[config.mk]
export PLATFORM = ihp-sg13g2
export DESIGN_NAME = gray_decode_pipe
export DESIGN_NICKNAME = d
export VERILOG_FILES = /design/src/rtl/gray_pkg.sv /design/src/rtl/gray_decode_slice.sv /design/src/rtl/gray_decode_pipe.sv
export SDC_FILE = /design/constraint.sdc
export NUM_CORES = 1
export LEC_CHECK = 0
export BUFFER_PORTS_ARGS = -buffer_cell sg13g2_buf_2
export CORE_MARGIN = 18
export CORE_UTILIZATION = 40
export CTS_BUF_LIST = sg13g2_buf_8
export DETAILED_ROUTE_END_ITERATION = 8
export PLACE_DENSITY = 0.73
export SETUP_SLACK_MARGIN = 0.05
export SLEW_MARGIN = 20
export SYNTH_ARGS = -nofsm -noshare
export SYNTH_HDL_FRONTEND = slang
export SYNTH_HIERARCHICAL = 1
export SYNTH_SLANG_ARGS = --single-unit
[constraint.sdc]
create_clock -name clk -period 1.36 [get_ports clk]
set_input_delay 0.136 -clock clk [delete_from_list [all_inputs] [get_ports clk]]
set_output_delay 0.136 -clock clk [all_outputs]
set_load 0.005 [all_outputs]
[src/rtl/gray_pkg.sv]
// Shared types and helpers for the pipelined Gray-to-binary decoder.
// Helpers work on MAX_W-bit vectors; callers zero-extend and truncate to W.
package gray_pkg;

  localparam int MAX_W = 256;

  // Bits per slice: ceil(w / stages).
  function automatic int seg_width(input int w, input int stages);
    return (w + stages - 1) / stages;
  endfunction

  // Resolves bits hi..lo of a Gray code MSB-first, starting from carry
  // (the decoded bit just above hi). Bits outside the segment come from dec_in.
  function automatic logic [MAX_W-1:0] gray_dec_seg(
    input logic [MAX_W-1:0] gray,
    input logic [MAX_W-1:0] dec_in,
    input logic             carry,
    input int               hi,
    input int               lo
  );
    logic [MAX_W-1:0] dec;
    logic             c;
    dec = dec_in;
    c   = carry;
    for (int i = hi; i >= lo; i--) begin
      c      = c ^ gray[i];
      dec[i] = c;
    end
    return dec;
  endfunction

  // True when exactly one bit of x is set.
  function automatic logic onehot_chk(input logic [MAX_W-1:0] x);
    return (x != '0) && ((x & (x - MAX_W'(1))) == '0);
  endfunction

endpackage

[src/rtl/gray_decode_slice.sv]
// One pipeline slice: resolves decoded bits HI..LO and forwards the beat.
// An empty segment (HI < LO) only carries data and carry through.
module gray_decode_slice
  import gray_pkg::*;
#(
  parameter int W  = 32,
  parameter int LO = 0,
  parameter int HI = W - 1
) (
  input  logic         clk,
  input  logic         rst_n,
  input  logic         up_vld,
  input  logic [W-1:0] up_gray,
  input  logic [W-1:0] up_dec,
  input  logic         up_carry,
  input  logic         dn_rdy,
  output logic         dn_vld,
  output logic [W-1:0] dn_gray,
  output logic [W-1:0] dn_dec,
  output logic         dn_carry
);

  logic         vld_q, vld_d;
  logic [W-1:0] gray_q, gray_d;
  logic [W-1:0] dec_q, dec_d;
  logic         carry_q, carry_d;
  logic         load;

  // NOTE: every always_comb output gets a default first, so no path leaves
  // a signal unassigned and no latch is inferred.
  always_comb begin
    load    = !vld_q || dn_rdy;
    vld_d   = load ? up_vld : vld_q;
    gray_d  = gray_q;
    dec_d   = dec_q;
    carry_d = carry_q;
    if (load && up_vld) begin
      gray_d  = up_gray;
      dec_d   = W'(gray_dec_seg(MAX_W'(up_gray), MAX_W'(up_dec), up_carry, HI, LO));
      carry_d = (HI >= LO) ? dec_d[LO] : up_carry;
    end
  end

  // NOTE: state updates use non-blocking assignments so every slice samples
  // its neighbour's pre-edge value. Data registers are reset too, because the
  // last slice drives out_dec/out_gray, which must read 0 during reset.
  always_ff @(posedge clk or negedge rst_n) begin
    if (!rst_n) begin
      vld_q   <= 1'b0;
      gray_q  <= '0;
      dec_q   <= '0;
      carry_q <= 1'b0;
    end else begin
      vld_q   <= vld_d;
      gray_q  <= gray_d;
      dec_q   <= dec_d;
      carry_q <= carry_d;
    end
  end

  assign dn_vld   = vld_q;
  assign dn_gray  = gray_q;
  assign dn_dec   = dec_q;
  assign dn_carry = carry_q;

endmodule

[src/rtl/gray_decode_pipe.sv]
// Pipelined, back-pressurable Gray-to-binary decoder with an optional
// continuity checker for single-bit-step Gray streams.
module gray_decode_pipe
  import gray_pkg::*;
#(
  parameter int W        = 32,
  parameter int STAGES   = 2,
  parameter int CHECK_EN = 1
) (
  input  logic         clk,
  input  logic         rst_n,
  input  logic         init,
  input  logic         in_vld,
  input  logic [W-1:0] in_gray,
  output logic         in_rdy,
  output logic         out_vld,
  output logic [W-1:0] out_dec,
  output logic [W-1:0] out_gray,
  output logic         out_err,
  input  logic         out_rdy,
  output logic         err_sticky
);

  localparam int CW = seg_width(W, STAGES);

  // Index 0 is the input side; index s+1 is the output of slice s.
  logic         vld_s   [STAGES+1];
  logic [W-1:0] gray_s  [STAGES+1];
  logic [W-1:0] dec_s   [STAGES+1];
  logic         carry_s [STAGES+1];
  logic         rdy_s   [STAGES+1];

  assign vld_s[0]   = in_vld;
  assign gray_s[0]  = in_gray;
  assign dec_s[0]   = '0;
  assign carry_s[0] = 1'b0;

  // A slice can take a beat if it is empty or its content moves on this cycle.
  always_comb begin
    rdy_s[STAGES] = out_rdy;
    for (int s = STAGES - 1; s >= 0; s--) begin
      rdy_s[s] = !vld_s[s+1] || rdy_s[s+1];
    end
  end

  for (genvar s = 0; s < STAGES; s++) begin : g_slice
    localparam int HI     = W - 1 - s * CW;
    localparam int LO_RAW = W - (s + 1) * CW;
    localparam int LO     = (LO_RAW > 0) ? LO_RAW : 0;

    gray_decode_slice #(
      .W  (W),
      .LO (LO),
      .HI (HI)
    ) u_slice (
      .clk      (clk),
      .rst_n    (rst_n),
      .up_vld   (vld_s[s]),
      .up_gray  (gray_s[s]),
      .up_dec   (dec_s[s]),
      .up_carry (carry_s[s]),
      .dn_rdy   (rdy_s[s+1]),
      .dn_vld   (vld_s[s+1]),
      .dn_gray  (gray_s[s+1]),
      .dn_dec   (dec_s[s+1]),
      .dn_carry (carry_s[s+1])
    );
  end

  assign in_rdy   = rdy_s[0];
  assign out_vld  = vld_s[STAGES];
  assign out_gray = gray_s[STAGES];
  assign out_dec  = dec_s[STAGES];

  logic [W-1:0] prev_q, prev_d;
  logic         have_prev_q, have_prev_d;
  logic         err_sticky_q, err_sticky_d;
  logic         out_hs;

  // init wins over a coincident handshake: the beat still seeds prev,
  // but its error is masked and the sticky flag is cleared.
  always_comb begin
    out_hs       = out_vld && out_rdy;
    out_err      = (CHECK_EN != 0) && !init && have_prev_q &&
                   !onehot_chk(MAX_W'(prev_q ^ out_gray));
    prev_d       = prev_q;
    have_prev_d  = have_prev_q;
    err_sticky_d = err_sticky_q;
    if (out_hs) begin
      prev_d       = out_gray;
      have_prev_d  = 1'b1;
      err_sticky_d = err_sticky_q | out_err;
    end
    if (init) begin
      have_prev_d  = out_hs;
      err_sticky_d = 1'b0;
    end
  end

  always_ff @(posedge clk or negedge rst_n) begin
    if (!rst_n) begin
      prev_q       <= '0;
      have_prev_q  <= 1'b0;
      err_sticky_q <= 1'b0;
    end else begin
      prev_q       <= prev_d;
      have_prev_q  <= have_prev_d;
      err_sticky_q <= err_sticky_d;
    end
  end

  assign err_sticky = err_sticky_q;

endmodule

==> results of run 1 <==
==> worst max path at each step <==
| stage | cells past startpoint | endpoint | slack [ps] |
|---|---|---|---|
| global route | 10 | out_err | -600 |
| finish | 11 | out_err | -490 |
| global placement | 8 | out_err | -140 |
| detailed placement | 9 | out_err | -190 |
| CTS | 11 | out_err | -490 |
| floorplan | 7 | err_sticky | 10 |
==> cell usage in the layout, fill, tap and decap left out, types with 6 or more instances in the layout <==
cell type	count
sg13g2_buf_1	165
sg13g2_buf_2	123
sg13g2_nand2_1	32
sg13g2_dfrbpq_1	142
sg13g2_mux2_1	113
sg13g2_a21oi_1	6
sg13g2_xor2_1	42
sg13g2_xnor2_1	58
sg13g2_nand2b_1	8
sg13g2_inv_1	15
sg13g2_buf_8	56
sg13g2_nor2_1	8
sg13g2_o21ai_1	28
sg13g2_mux2_2	10
sg13g2_dfrbpq_2	6
==> power groups by stage <==
stage	clock, mW	sequential (mW)	combinational, mW
global placement	0	8.15	4.16
detailed placement	0	8.20	4.29
global route	4.26	8.28	5.00
CTS	4.07	8.18	4.46
finish	4.03	8.17	4.56
floorplan	0	8.17	2.37
==> through the flow <==
| stage | util | power, mW | area, um2 | worst slack (ps) |
|---|---|---|---|---|
| after floorplan | - | 10.55 | 12260 | 11.43 |
| after global placement | 0.4758 | 12.31 | 14450 | -137.2 |
| after detailed placement | 0.4758 | 12.49 | 14450 | -192.1 |
| after CTS | 0.5205 | 16.70 | 15810 | -487.8 |
| after global routing | 0.5240 | 17.54 | 15920 | -601.3 |
| final | 0.5240 | 16.76 | 15920 | -487.4 |
==> area by class of cell <==
class	instances	area (um2)	share of cell area
Sequential cell	148	7261	0.4561
Multi-Input combinational cell	345	4872	0.3060
Timing Repair Buffer	299	2542	0.1597
Clock buffer	49	1156	0.07260
Clock inverter	12	65.32	0.004103
Inverter	3	16.33	0.001026
Tie cell	1	7.258	0.0004559
==> metal layers <==
layer / GRT usage / up-vias / wire length, um
Metal1: - / 2593 / -
Metal2: 0.1894 / 2277 / 13690
Metal3: 0.1063 / 65 / 9719
Metal4: 0 / 0 / 311
Metal5: 0 / - / 0
==> repair_timing <==
item	CTS	global route
hold buffers	2	1
hold endpoints to repair	2	1
setup buffers	10	9
endpoints found under the setup margin	11	7
resized for setup	5	6
pin swaps	10	15
==> sequential cells by signal, indices dropped and copies added, names as in the netlist <==
name	cells
g_slice.u_slice/dn_gray	64
g_slice.u_slice/dn_dec	48
prev_q	32
g_slice.u_slice/dn_vld	2
err_sticky	1
have_prev_q	1
==> tab_implementation.tex, run 1 <==
\begin{tabular}{lr}
\hline
Metric & Value \\
\hline
\multicolumn{2}{l}{\textbf{Die}} \\
Area inside the core boundary & 30,380 um2 \\
Starting utilization of the core area & 0.4034 \\
Horiz. Die Dim & 211.0 um \\
Number of rows in the core area & 46 \\
Tapcells inserted & 0 \\
Floorplan die area & 44,530 um2 \\
\# IOs & 105 \\
Die height & 211.0 um \\
\multicolumn{2}{l}{\textbf{Hold path}} \\
Hold Path Sink & g\_slice[0].u\_slice/dn\_gray[11] \\
Hold Startpoint & in\_gray[11] \\
Depth of the worst hold-timing path & 2 \\
Min-Delay Path Class & in -> reg \\
\multicolumn{2}{l}{\textbf{Setup path}} \\
Reg-to-reg endpoint & err\_sticky \\
Number of cells on the worst reg-to-reg path & 10 \\
Type of the setup path with the least slack & reg -> out \\
Critical path capture point type & output port \\
Launch instance of the worst register-to-register path & g\_slice[1].u\_slice/dn\_gray[6] \\
Ordered cell list for the critical path & xor2\_1, nor4\_2, buf\_1, nand4\_1, buf\_2, buf\_1, nor4\_2, a221oi\_1, nor2\_2, a21oi\_2, buf\_2 \\
Stage delay of the slowest cell on the critical path & 210 ps \\
CP bufs+invs & 4 \\
Crit-path leading delay family & simple AND/OR/NAND/NOR gates \\
Maximum fanout along the worst path & 4 \\
Crit-path slowest cell & sg13g2\_nor4\_2 \\
Setup crit start kind & flop \\
Data required time at the worst endpoint & 1220 ps \\
Worst path arrival time & 1710 ps \\
Setup slack, reg-to-reg & -200 ps \\
Start point of the critical path & g\_slice[1].u\_slice/dn\_gray[6] \\
\multicolumn{2}{l}{\textbf{STA}} \\
Worst Max-Slew Pin Slew & 253.0 ps \\
Unrepaired setup endpoints after global routing & true \\
Worst max-slew margin expressed relative to the limit & 0.8991 \\
Crit share post-route & 1.358 \\
Setup-violating endpoint count in the final report & 2 \\
Tmin final & 1847 ps \\
Slew Viols, Final & 0 \\
Setup tns final & -682.6 ps \\
Worst slack on hold paths & 28.19 ps \\
Number of max-fanout violations in the final report & 1 \\
Peak clock frequency supported by timing & 0.5413 GHz \\
Clock Skew & 4.328 ps \\
Final WS setup & -487.4 ps \\
Number of failing hold endpoints at the final stage & 0 \\
\multicolumn{2}{l}{\textbf{CTS}} \\
Clock slew seen by the registers of the worst setup and hold paths & 20 ps \\
Clock sink count & 148 \\
Root buffer selected by CTS & sg13g2\_buf\_8 \\
Number of levels in the clock H-tree & 5 \\
CTS tree & built \\
Inserted Clock Buffers & 49 \\
Insertion delay of the later-clocked pin in the worst-skew pair & 300 ps \\
CTS Buffer Depth & 3 \\
\multicolumn{2}{l}{\textbf{Cells and area}} \\
FILL cells & 1,614 \\
Fin cells & 857 \\
Diodes inserted & 0 \\
Layout area overhead & 29.91\% \\
Fraction of final layout cells sized beyond drive strength 1 & 0.2380 \\
Number of nets at the end of the flow & 884 \\
\multicolumn{2}{l}{\textbf{GRT}} \\
Maximum number of pins on one net before global-route repair & 17 \\
Total global-route track usage & 0.07155 \\
Global-route wire length before repair & 36.69 mm \\
Gr ovfl total & 0 \\
Vias in the first global route & 5,346 \\
Initial antenna violation count & 0 \\
\multicolumn{2}{l}{\textbf{Synthesis}} \\
Summed instance area of the synthesized netlist & 12,250 um2 \\
Count of synthesis-stage warnings from yosys & 5 \\
Net count after synthesis & 555 \\
Synthesized area per cell & 23.66 um2 \\
Number of cells produced by synthesis & 518 \\
\multicolumn{2}{l}{\textbf{Run status}} \\
Result of the run & complete, but fails checks \\
Violated checks & max-fanout violations, negative setup slack \\
\multicolumn{2}{l}{\textbf{Place}} \\
Total placed cells including tap cells & 776 \\
Port Buffers & 104 \\
GPL Wtd Cong & 0.4987 \\
HPWL reported at the end of detailed placement & 18.24 mm \\
\multicolumn{2}{l}{\textbf{Routing}} \\
WL per Instance & 27.68 um \\
Vias after detailed routing & 4,935 \\
DRC violation count after routing & 0 \\
Drt first-iter violations & 279 \\
TritonRoute pass-1 iters & 4 \\
Avg Vias per Cell & 5.758 \\
Total detailed-routing wirelength & 23.72 mm \\
Count of antenna-violating nets left after detailed routing & 0 \\
\multicolumn{2}{l}{\textbf{Flow run}} \\
Number of maximum-capacitance violations & 0 \\
\multicolumn{2}{l}{\textbf{Power}} \\
Flop pwr share & 0.487 \\
Combinational share of power & 0.272 \\
Internal power of the cells & 12.79 mW \\
NetSw & 3.964 mW \\
Switching Share & 0.2366 \\
Power per unit of standard cell area & 1053 nW/um2 \\
Fraction of power consumed by the clock network & 0.241 \\
Leakage & 1028 nW \\
Maximum vdd drop & 17,770 uV \\
\hline
\end{tabular}
No activity file was read; power rests on OpenSTA's default activity.
==> run 2: changes to the inputs <==
--- a/config.mk
+++ b/config.mk
@@ -10,10 +10,10 @@
 export CORE_UTILIZATION = 40
 export CTS_BUF_LIST = sg13g2_buf_8
 export DETAILED_ROUTE_END_ITERATION = 8
+export GPL_ROUTABILITY_DRIVEN = 0
 export PLACE_DENSITY = 0.73
 export SETUP_SLACK_MARGIN = 0.05
 export SLEW_MARGIN = 20
 export SYNTH_ARGS = -nofsm -noshare
 export SYNTH_HDL_FRONTEND = slang
-export SYNTH_HIERARCHICAL = 1
 export SYNTH_SLANG_ARGS = --single-unit
==> run 2 against run 1 <==
Critical path type unchanged; fmax fell by 14%; non-clock buffer count rose by 111; the run still ends with max-fanout violations, negative setup slack unresolved; count of clock-buffer cells in the layout did not move; global-route usage rose by 0.35 points; via count rose by 34%; synthesized cell count rose by 42%; critical path depth rose by 1.
==> tab_implementation.tex, run 2 <==
\begin{tabular}{lr}
\hline
Metric & Value \\
\hline
\multicolumn{2}{l}{\textbf{Synthesis}} \\
Synthesized area per cell & 19.03 um2 \\
Sequential share of the synthesized area & 0.5092 \\
Main synth FF type & sg13g2\_dfrbpq\_1 \\
Net count after synthesis & 775 \\
Area contributors post-synth & sg13g2\_dfrbpq\_1 (51\%), sg13g2\_mux2\_1 (14\%), sg13g2\_xnor2\_1 (3.6\%) \\
Summed instance area of the synthesized netlist & 14,050 um2 \\
Count of synthesis-stage warnings from yosys & 1 \\
Number of cells produced by synthesis & 738 \\
Number of different library cells in the post-synthesis netlist & 34 \\
Post-synthesis cell type with the largest combined area & sg13g2\_dfrbpq\_1 \\
Proportion of netlist area held by the largest area contributor & 0.5092 \\
Most numerous cell in the Yosys netlist & sg13g2\_dfrbpq\_1 \\
Top post-synthesis cells by count & sg13g2\_dfrbpq\_1 (146), sg13g2\_mux2\_1 (109), sg13g2\_nand2\_1 (68) \\
Yosys reg bits & 146 \\
\multicolumn{2}{l}{\textbf{Cells and area}} \\
Most used cells in the layout excluding fill and tap cells & sg13g2\_buf\_1 (240), sg13g2\_dfrbpq\_1 (137), sg13g2\_buf\_2 (136), sg13g2\_mux2\_1 (109) \\
Most common cell after layout, fill and taps aside & sg13g2\_buf\_1 \\
Diodes inserted & 0 \\
Layout area overhead & 29.88\% \\
Fraction of the core area covered by cells at the end of the flow & 0.5275 \\
Sequential cell area & 7169 um2 \\
Number of nets at the end of the flow & 1,152 \\
Largest register FFs & 63 \\
Area taken by multi-input logic gates & 6125 um2 \\
Fraction of final layout cells sized beyond drive strength 1 & 0.2272 \\
FILL cells & 1,915 \\
\multicolumn{2}{l}{\textbf{Die}} \\
\# IOs & 105 \\
Horiz. Die Dim & 223.4 um \\
Starting utilization of the core area & 0.4062 \\
Number of rows in the core area & 49 \\
Tapcells inserted & 0 \\
Die height & 223.4 um \\
Area inside the core boundary & 34,580 um2 \\
Floorplan die area & 49,910 um2 \\
\multicolumn{2}{l}{\textbf{GRT}} \\
Total global-route track usage & 0.07501 \\
Layer carrying the most global-route usage & Metal2 \\
Vias in the first global route & 6,753 \\
Fraction of Metal2 tracks used by global routing & 0.1941 \\
Gr ovfl total & 0 \\
Metal3 Use GR & 0.1137 \\
Global-route wire length before repair & 44.44 mm \\
Metal4 usage in global routing & 0.001392 \\
Initial antenna violation count & 0 \\
Maximum number of pins on one net before global-route repair & 17 \\
\multicolumn{2}{l}{\textbf{Routing}} \\
Total detailed-routing wirelength & 28.56 mm \\
Vias after detailed routing & 6,609 \\
Avg Vias per Cell & 5.864 \\
Drt first-iter violations & 438 \\
DRC violation count after routing & 0 \\
Count of antenna-violating nets left after detailed routing & 0 \\
TritonRoute pass-1 iters & 4 \\
WL per Instance & 25.34 um \\
\multicolumn{2}{l}{\textbf{STA}} \\
Worst slack on hold paths & 21.19 ps \\
Clock Skew & 6.770 ps \\
Tmin final & 2151 ps \\
Number of failing hold endpoints at the final stage & 0 \\
Worst max-slew margin expressed relative to the limit & 0.8804 \\
Peak clock frequency supported by timing & 0.4650 GHz \\
Slew Viols, Final & 0 \\
Final WS setup & -790.6 ps \\
Setup tns final & -5067 ps \\
Setup-violating endpoint count in the final report & 17 \\
Unrepaired setup endpoints after global routing & true \\
Number of max-fanout violations in the final report & 1 \\
Crit share post-route & 1.581 \\
Worst Max-Slew Pin Slew & 299.9 ps \\
\multicolumn{2}{l}{\textbf{Setup path}} \\
Type of the setup path with the least slack & reg -> out \\
Critical path capture point type & output port \\
CP bufs+invs & 3 \\
Stage delay of the slowest cell on the critical path & 190 ps \\
Crit-path slowest cell & sg13g2\_dfrbpq\_2 \\
Crit-path most repeated cell & sg13g2\_buf\_2 \\
Crit-path leading delay family & simple AND/OR/NAND/NOR gates \\
Maximum fanout along the worst path & 3 \\
Ordered cell list for the critical path & xnor2\_1, nand3\_1, nor3\_2, nand4\_1, nor3\_2, buf\_2, a21o\_1, nand4\_1, a221oi\_1, buf\_2, nor2\_2, buf\_2 \\
Setup crit start kind & flop \\
Data required time at the worst endpoint & 1220 ps \\
Worst path arrival time & 2010 ps \\
\multicolumn{2}{l}{\textbf{Power}} \\
Final Total Pwr & 16.47 mW \\
Power per unit of standard cell area & 902.6 nW/um2 \\
Leakage & 1151 nW \\
Maximum vdd drop & 14,790 uV \\
\multicolumn{2}{l}{\textbf{CTS}} \\
Insertion delay of the later-clocked pin in the worst-skew pair & 310 ps \\
CTS tree & built \\
Inserted Clock Buffers & 49 \\
Root buffer selected by CTS & sg13g2\_buf\_8 \\
Clock sink count & 146 \\
Clock slew seen by the registers of the worst setup and hold paths & 30 ps \\
Number of levels in the clock H-tree & 5 \\
CTS Buffer Depth & 3 \\
\multicolumn{2}{l}{\textbf{Run status}} \\
Result of the run & complete, but fails checks \\
Violated checks & max-fanout violations, negative setup slack \\
\multicolumn{2}{l}{\textbf{Flow run}} \\
Number of maximum-capacitance violations & 0 \\
\multicolumn{2}{l}{\textbf{Place}} \\
HPWL reported at the end of detailed placement & 21.65 mm \\
Port Buffers & 104 \\
\multicolumn{2}{l}{\textbf{Hold path}} \\
Min-Delay Path Class & in -> reg \\
\hline
\end{tabular}
## run 2: worst paths after layout
kind / startpoint / to / slack (ps) / depth (start not counted)
min: init / err_sticky / 20 / 3
max: prev_q[4] / out_err / -790 / 12
min reg2reg: g_slice[1].u_slice.dn_dec[8] / g_slice[1].u_slice.dn_dec[8] / 280 / 2
min in group asynchronous: rst_n / g_slice[1].u_slice.dn_dec[31] / 180 / 2
max reg2reg: prev_q[4] / err_sticky / -480 / 12
max in group asynchronous: rst_n / g_slice[1].u_slice.dn_dec[5] / 790 / 3
## run 2: tightest hold or removal path: stages
cell	delay, ps
sg13g2_buf_2	50
sg13g2_nand2b_1	70
sg13g2_o21ai_1	40
## run 2: what timing repair did
item,CTS,global route
hold buffers,1,4
pin swaps,40,39
hold endpoints to repair,1,4
setup buffers,29,16
setup endpoints to repair,20,29
resized for setup,33,17
## run 2: routing by layer
metal | vias to the layer above | share of wire | wire [um]
Metal1 | 3451 | - | -
Metal2 | 3003 | 0.56 | 15880
Metal3 | 151 | 0.42 | 11960
Metal4 | 4 | 0.025 | 712
Metal5 | - | 0.00070 | 20
## run 2: where the power goes
part | switching, mW | internal (mW)
clock | 1.38 | 2.66
sequential | 0.486 | 7.42
combinational | 2.05 | 2.46
total | 3.92 | 12.5
## run 2: final cells by class
| class | instances | share of cell area |
|---|---|---|
| Timing Repair Buffer | 410 | 0.2020 |
| Clock buffer | 49 | 0.06335 |
| Inverter | 6 | 0.001790 |
| Multi-Input combinational cell | 502 | 0.3358 |
| Sequential cell | 146 | 0.3929 |
| Clock inverter | 14 | 0.004177 |
## run 2: kinds of logic after synthesis
family | count (synthesis) | share of synthesized area
simple gates | 235 | 0.1528
flops | 146 | 0.5092
mux | 111 | 0.1436
buf+inv | 90 | 0.06110
compound gates | 87 | 0.06196
xor+xnor | 69 | 0.07130
## run 2: through the flow
stage          cells  instance area (um2)  setup slack, ps
2_1_floorplan    738                14180           -281.7
3_3_place_gp    1018                16340           -418.4
3_5_place_dp    1018                16340           -462.6
4_1_cts         1110                18000           -722.5
5_1_grt         1127                18240           -984.1
6_report        1127                18240           -790.6
==> run 3: changes to the inputs <==
--- a/config.mk
+++ b/config.mk
@@ -16,4 +16,5 @@
 export SLEW_MARGIN = 20
 export SYNTH_ARGS = -nofsm -noshare
 export SYNTH_HDL_FRONTEND = slang
+export SYNTH_HIERARCHICAL = 1
 export SYNTH_SLANG_ARGS = --single-unit
==> constraint.sdc (replaced) <==
create_clock -name clk -period 1.94 [get_ports clk]
set_input_delay 0.194 -clock clk [delete_from_list [all_inputs] [get_ports clk]]
set_output_delay 0.194 -clock clk [all_outputs]
set_load 0.005 [all_outputs]
==> run 3 against run 2 <==
The flow finishes with violations (max-fanout violations); die area shrank 11%; first-iteration DRC count fell by 50%; hold slack worse by 4.0 ps; core utilization shrank 3.2 points; clock skew up 2.1 ps; clock power fell by 30%; register-to-register slack improved by 540 ps; wire length is 21% lower; sequential power is 26% lower; critical path depth shrank 3; sequential share of layout area is 9.0 points higher.
==> tab_implementation.tex, run 3 (synthesized netlist as in run 1, its figures left out) <==
\begin{tabular}{lr}
\hline
Metric & Value \\
\hline
\multicolumn{2}{l}{\textbf{Run status}} \\
Result of the run & complete, but fails checks \\
Violated checks & max-fanout violations \\
\multicolumn{2}{l}{\textbf{STA}} \\
Slew Viols, Final & 0 \\
Number of failing hold endpoints at the final stage & 0 \\
Peak clock frequency supported by timing & 0.5175 GHz \\
Crit share post-route & 0.9960 \\
Unrepaired setup endpoints after global routing & true \\
Setup tns final & 0 ps \\
Worst max-slew margin expressed relative to the limit & 0.8454 \\
Clock Skew & 8.882 ps \\
Worst slack on hold paths & 17.23 ps \\
Tmin final & 1932 ps \\
Number of max-fanout violations in the final report & 1 \\
Worst Max-Slew Pin Slew & 387.8 ps \\
Final WS setup & 7.745 ps \\
Setup-violating endpoint count in the final report & 0 \\
\multicolumn{2}{l}{\textbf{Setup path}} \\
Worst path arrival time & 1740 ps \\
Data required time at the worst endpoint & 1750 ps \\
Start point of the critical path & prev\_q[28] \\
Launch instance of the worst register-to-register path & prev\_q[28] \\
Type of the setup path with the least slack & reg -> out \\
Setup slack, reg-to-reg & 60 ps \\
Critical path capture point type & output port \\
Number of cells on the worst reg-to-reg path & 16 \\
Reg-to-reg endpoint & err\_sticky \\
Maximum fanout along the worst path & 3 \\
Crit path capture & out\_err \\
Setup crit start kind & flop \\
\multicolumn{2}{l}{\textbf{Die}} \\
Number of rows in the core area & 46 \\
Floorplan die area & 44,530 um2 \\
Tapcells inserted & 0 \\
Area inside the core boundary & 30,380 um2 \\
Starting utilization of the core area & 0.4034 \\
\# IOs & 105 \\
Die height & 211.0 um \\
Horiz. Die Dim & 211.0 um \\
\multicolumn{2}{l}{\textbf{GRT}} \\
Global-route wire length before repair & 34.93 mm \\
Gr ovfl total & 0 \\
Total global-route track usage & 0.06852 \\
Initial antenna violation count & 0 \\
Maximum number of pins on one net before global-route repair & 17 \\
Vias in the first global route & 4,901 \\
\multicolumn{2}{l}{\textbf{CTS}} \\
Number of levels in the clock H-tree & 5 \\
Clock slew seen by the registers of the worst setup and hold paths & 30 ps \\
Inserted Clock Buffers & 49 \\
Insertion delay of the later-clocked pin in the worst-skew pair & 300 ps \\
CTS tree & built \\
Root buffer selected by CTS & sg13g2\_buf\_8 \\
Number of hold buffers added after CTS & 0 \\
CTS Buffer Depth & 3 \\
Clock sink count & 148 \\
\multicolumn{2}{l}{\textbf{Cells and area}} \\
Layout area overhead & 22.79\% \\
Largest register FFs & 64 \\
Diodes inserted & 0 \\
Most used cells in the layout excluding fill and tap cells & sg13g2\_dfrbpq\_1 (136), sg13g2\_mux2\_1 (113), sg13g2\_buf\_2 (113), sg13g2\_buf\_1 (83), sg13g2\_xnor2\_1 (58) \\
Number of nets at the end of the flow & 784 \\
Fraction of the core area covered by cells at the end of the flow & 0.4953 \\
Post-layout instance area & 15,050 um2 \\
Fraction of final layout cells sized beyond drive strength 1 & 0.2536 \\
Most common cell after layout, fill and taps aside & sg13g2\_dfrbpq\_1 \\
Fin cells & 757 \\
\multicolumn{2}{l}{\textbf{Routing}} \\
Total detailed-routing wirelength & 22.60 mm \\
TritonRoute pass-1 iters & 4 \\
WL per Instance & 29.85 um \\
Count of antenna-violating nets left after detailed routing & 0 \\
Avg Vias per Cell & 5.999 \\
Vias after detailed routing & 4,541 \\
DRC violation count after routing & 0 \\
Drt first-iter violations & 220 \\
\multicolumn{2}{l}{\textbf{Power}} \\
Power per unit of standard cell area & 749.0 nW/um2 \\
Maximum vdd drop & 7714 uV \\
Leakage & 1071 nW \\
Final Total Pwr & 11.27 mW \\
\multicolumn{2}{l}{\textbf{Place}} \\
Instance area after placement & 13,470 um2 \\
Worst slack at placement & 225.3 ps \\
Total placed cells including tap cells & 655 \\
Port Buffers & 104 \\
HPWL reported at the end of detailed placement & 16.76 mm \\
\multicolumn{2}{l}{\textbf{Hold path}} \\
Min-Delay Path Class & in -> reg \\
\multicolumn{2}{l}{\textbf{Flow run}} \\
Number of maximum-capacitance violations & 0 \\
\hline
\end{tabular}
-- run 3: worst min-delay path by stage --
stage / from / end / slack [ps] / cells past startpoint
2_1_floorplan: init / err_sticky / 250 / 1
3_3_place_gp: g_slice[0].u_slice/dn_dec[18] / g_slice[0].u_slice/dn_dec[18] / 270 / 2
3_5_place_dp: g_slice[0].u_slice/dn_dec[23] / g_slice[0].u_slice/dn_dec[23] / 280 / 2
4_1_cts: init / err_sticky / 2 / 2
5_1_grt: init / err_sticky / 2 / 2
6_report: init / err_sticky / 20 / 2
-- run 3: power by group --
group | switching (mW) | internal (mW)
registers | 0.449 | 5.38
clock network | 0.958 | 1.86
logic | 1.20 | 1.41
-- run 3: critical path: stages, from the launching register on --
cell and delay (ps):
sg13g2_dfrbpq_1 200, sg13g2_xnor2_1 150, sg13g2_nand4_1 180, sg13g2_buf_1 100, sg13g2_or3_1 190, sg13g2_nor4_1 190, sg13g2_a221oi_1 130, sg13g2_nor2_1 120
sg13g2_a21oi_2 80, sg13g2_buf_2 90
-- run 3: what timing repair did --
item / 4_1_cts / 5_1_grt
setup buffers: 23 / 18
pin swaps: 18 / 17
gates resized for setup: 6 / 10
setup endpoints to repair: 1 / 2
hold endpoints to repair: 0 / 0
-- run 3: final cells by class --
cell class	count	area, um2
fill	1668	15330
sequential	148	7272
multi-input combinational	345	4850
timing repair buffer	199	1680
clock buffer	49	1156
clock inverter	12	65.32
inverter	3	16.33
tie	1	7.258
-- run 3: per-layer routing --
layer,up-vias,share of wire,track usage,wire [um]
Metal1,2390,-,-,-
Metal2,2085,0.54,0.1727,12260
Metal3,64,0.43,0.1071,9749
Metal4,2,0.026,0.001892,579
Metal5,-,0.00031,0,7
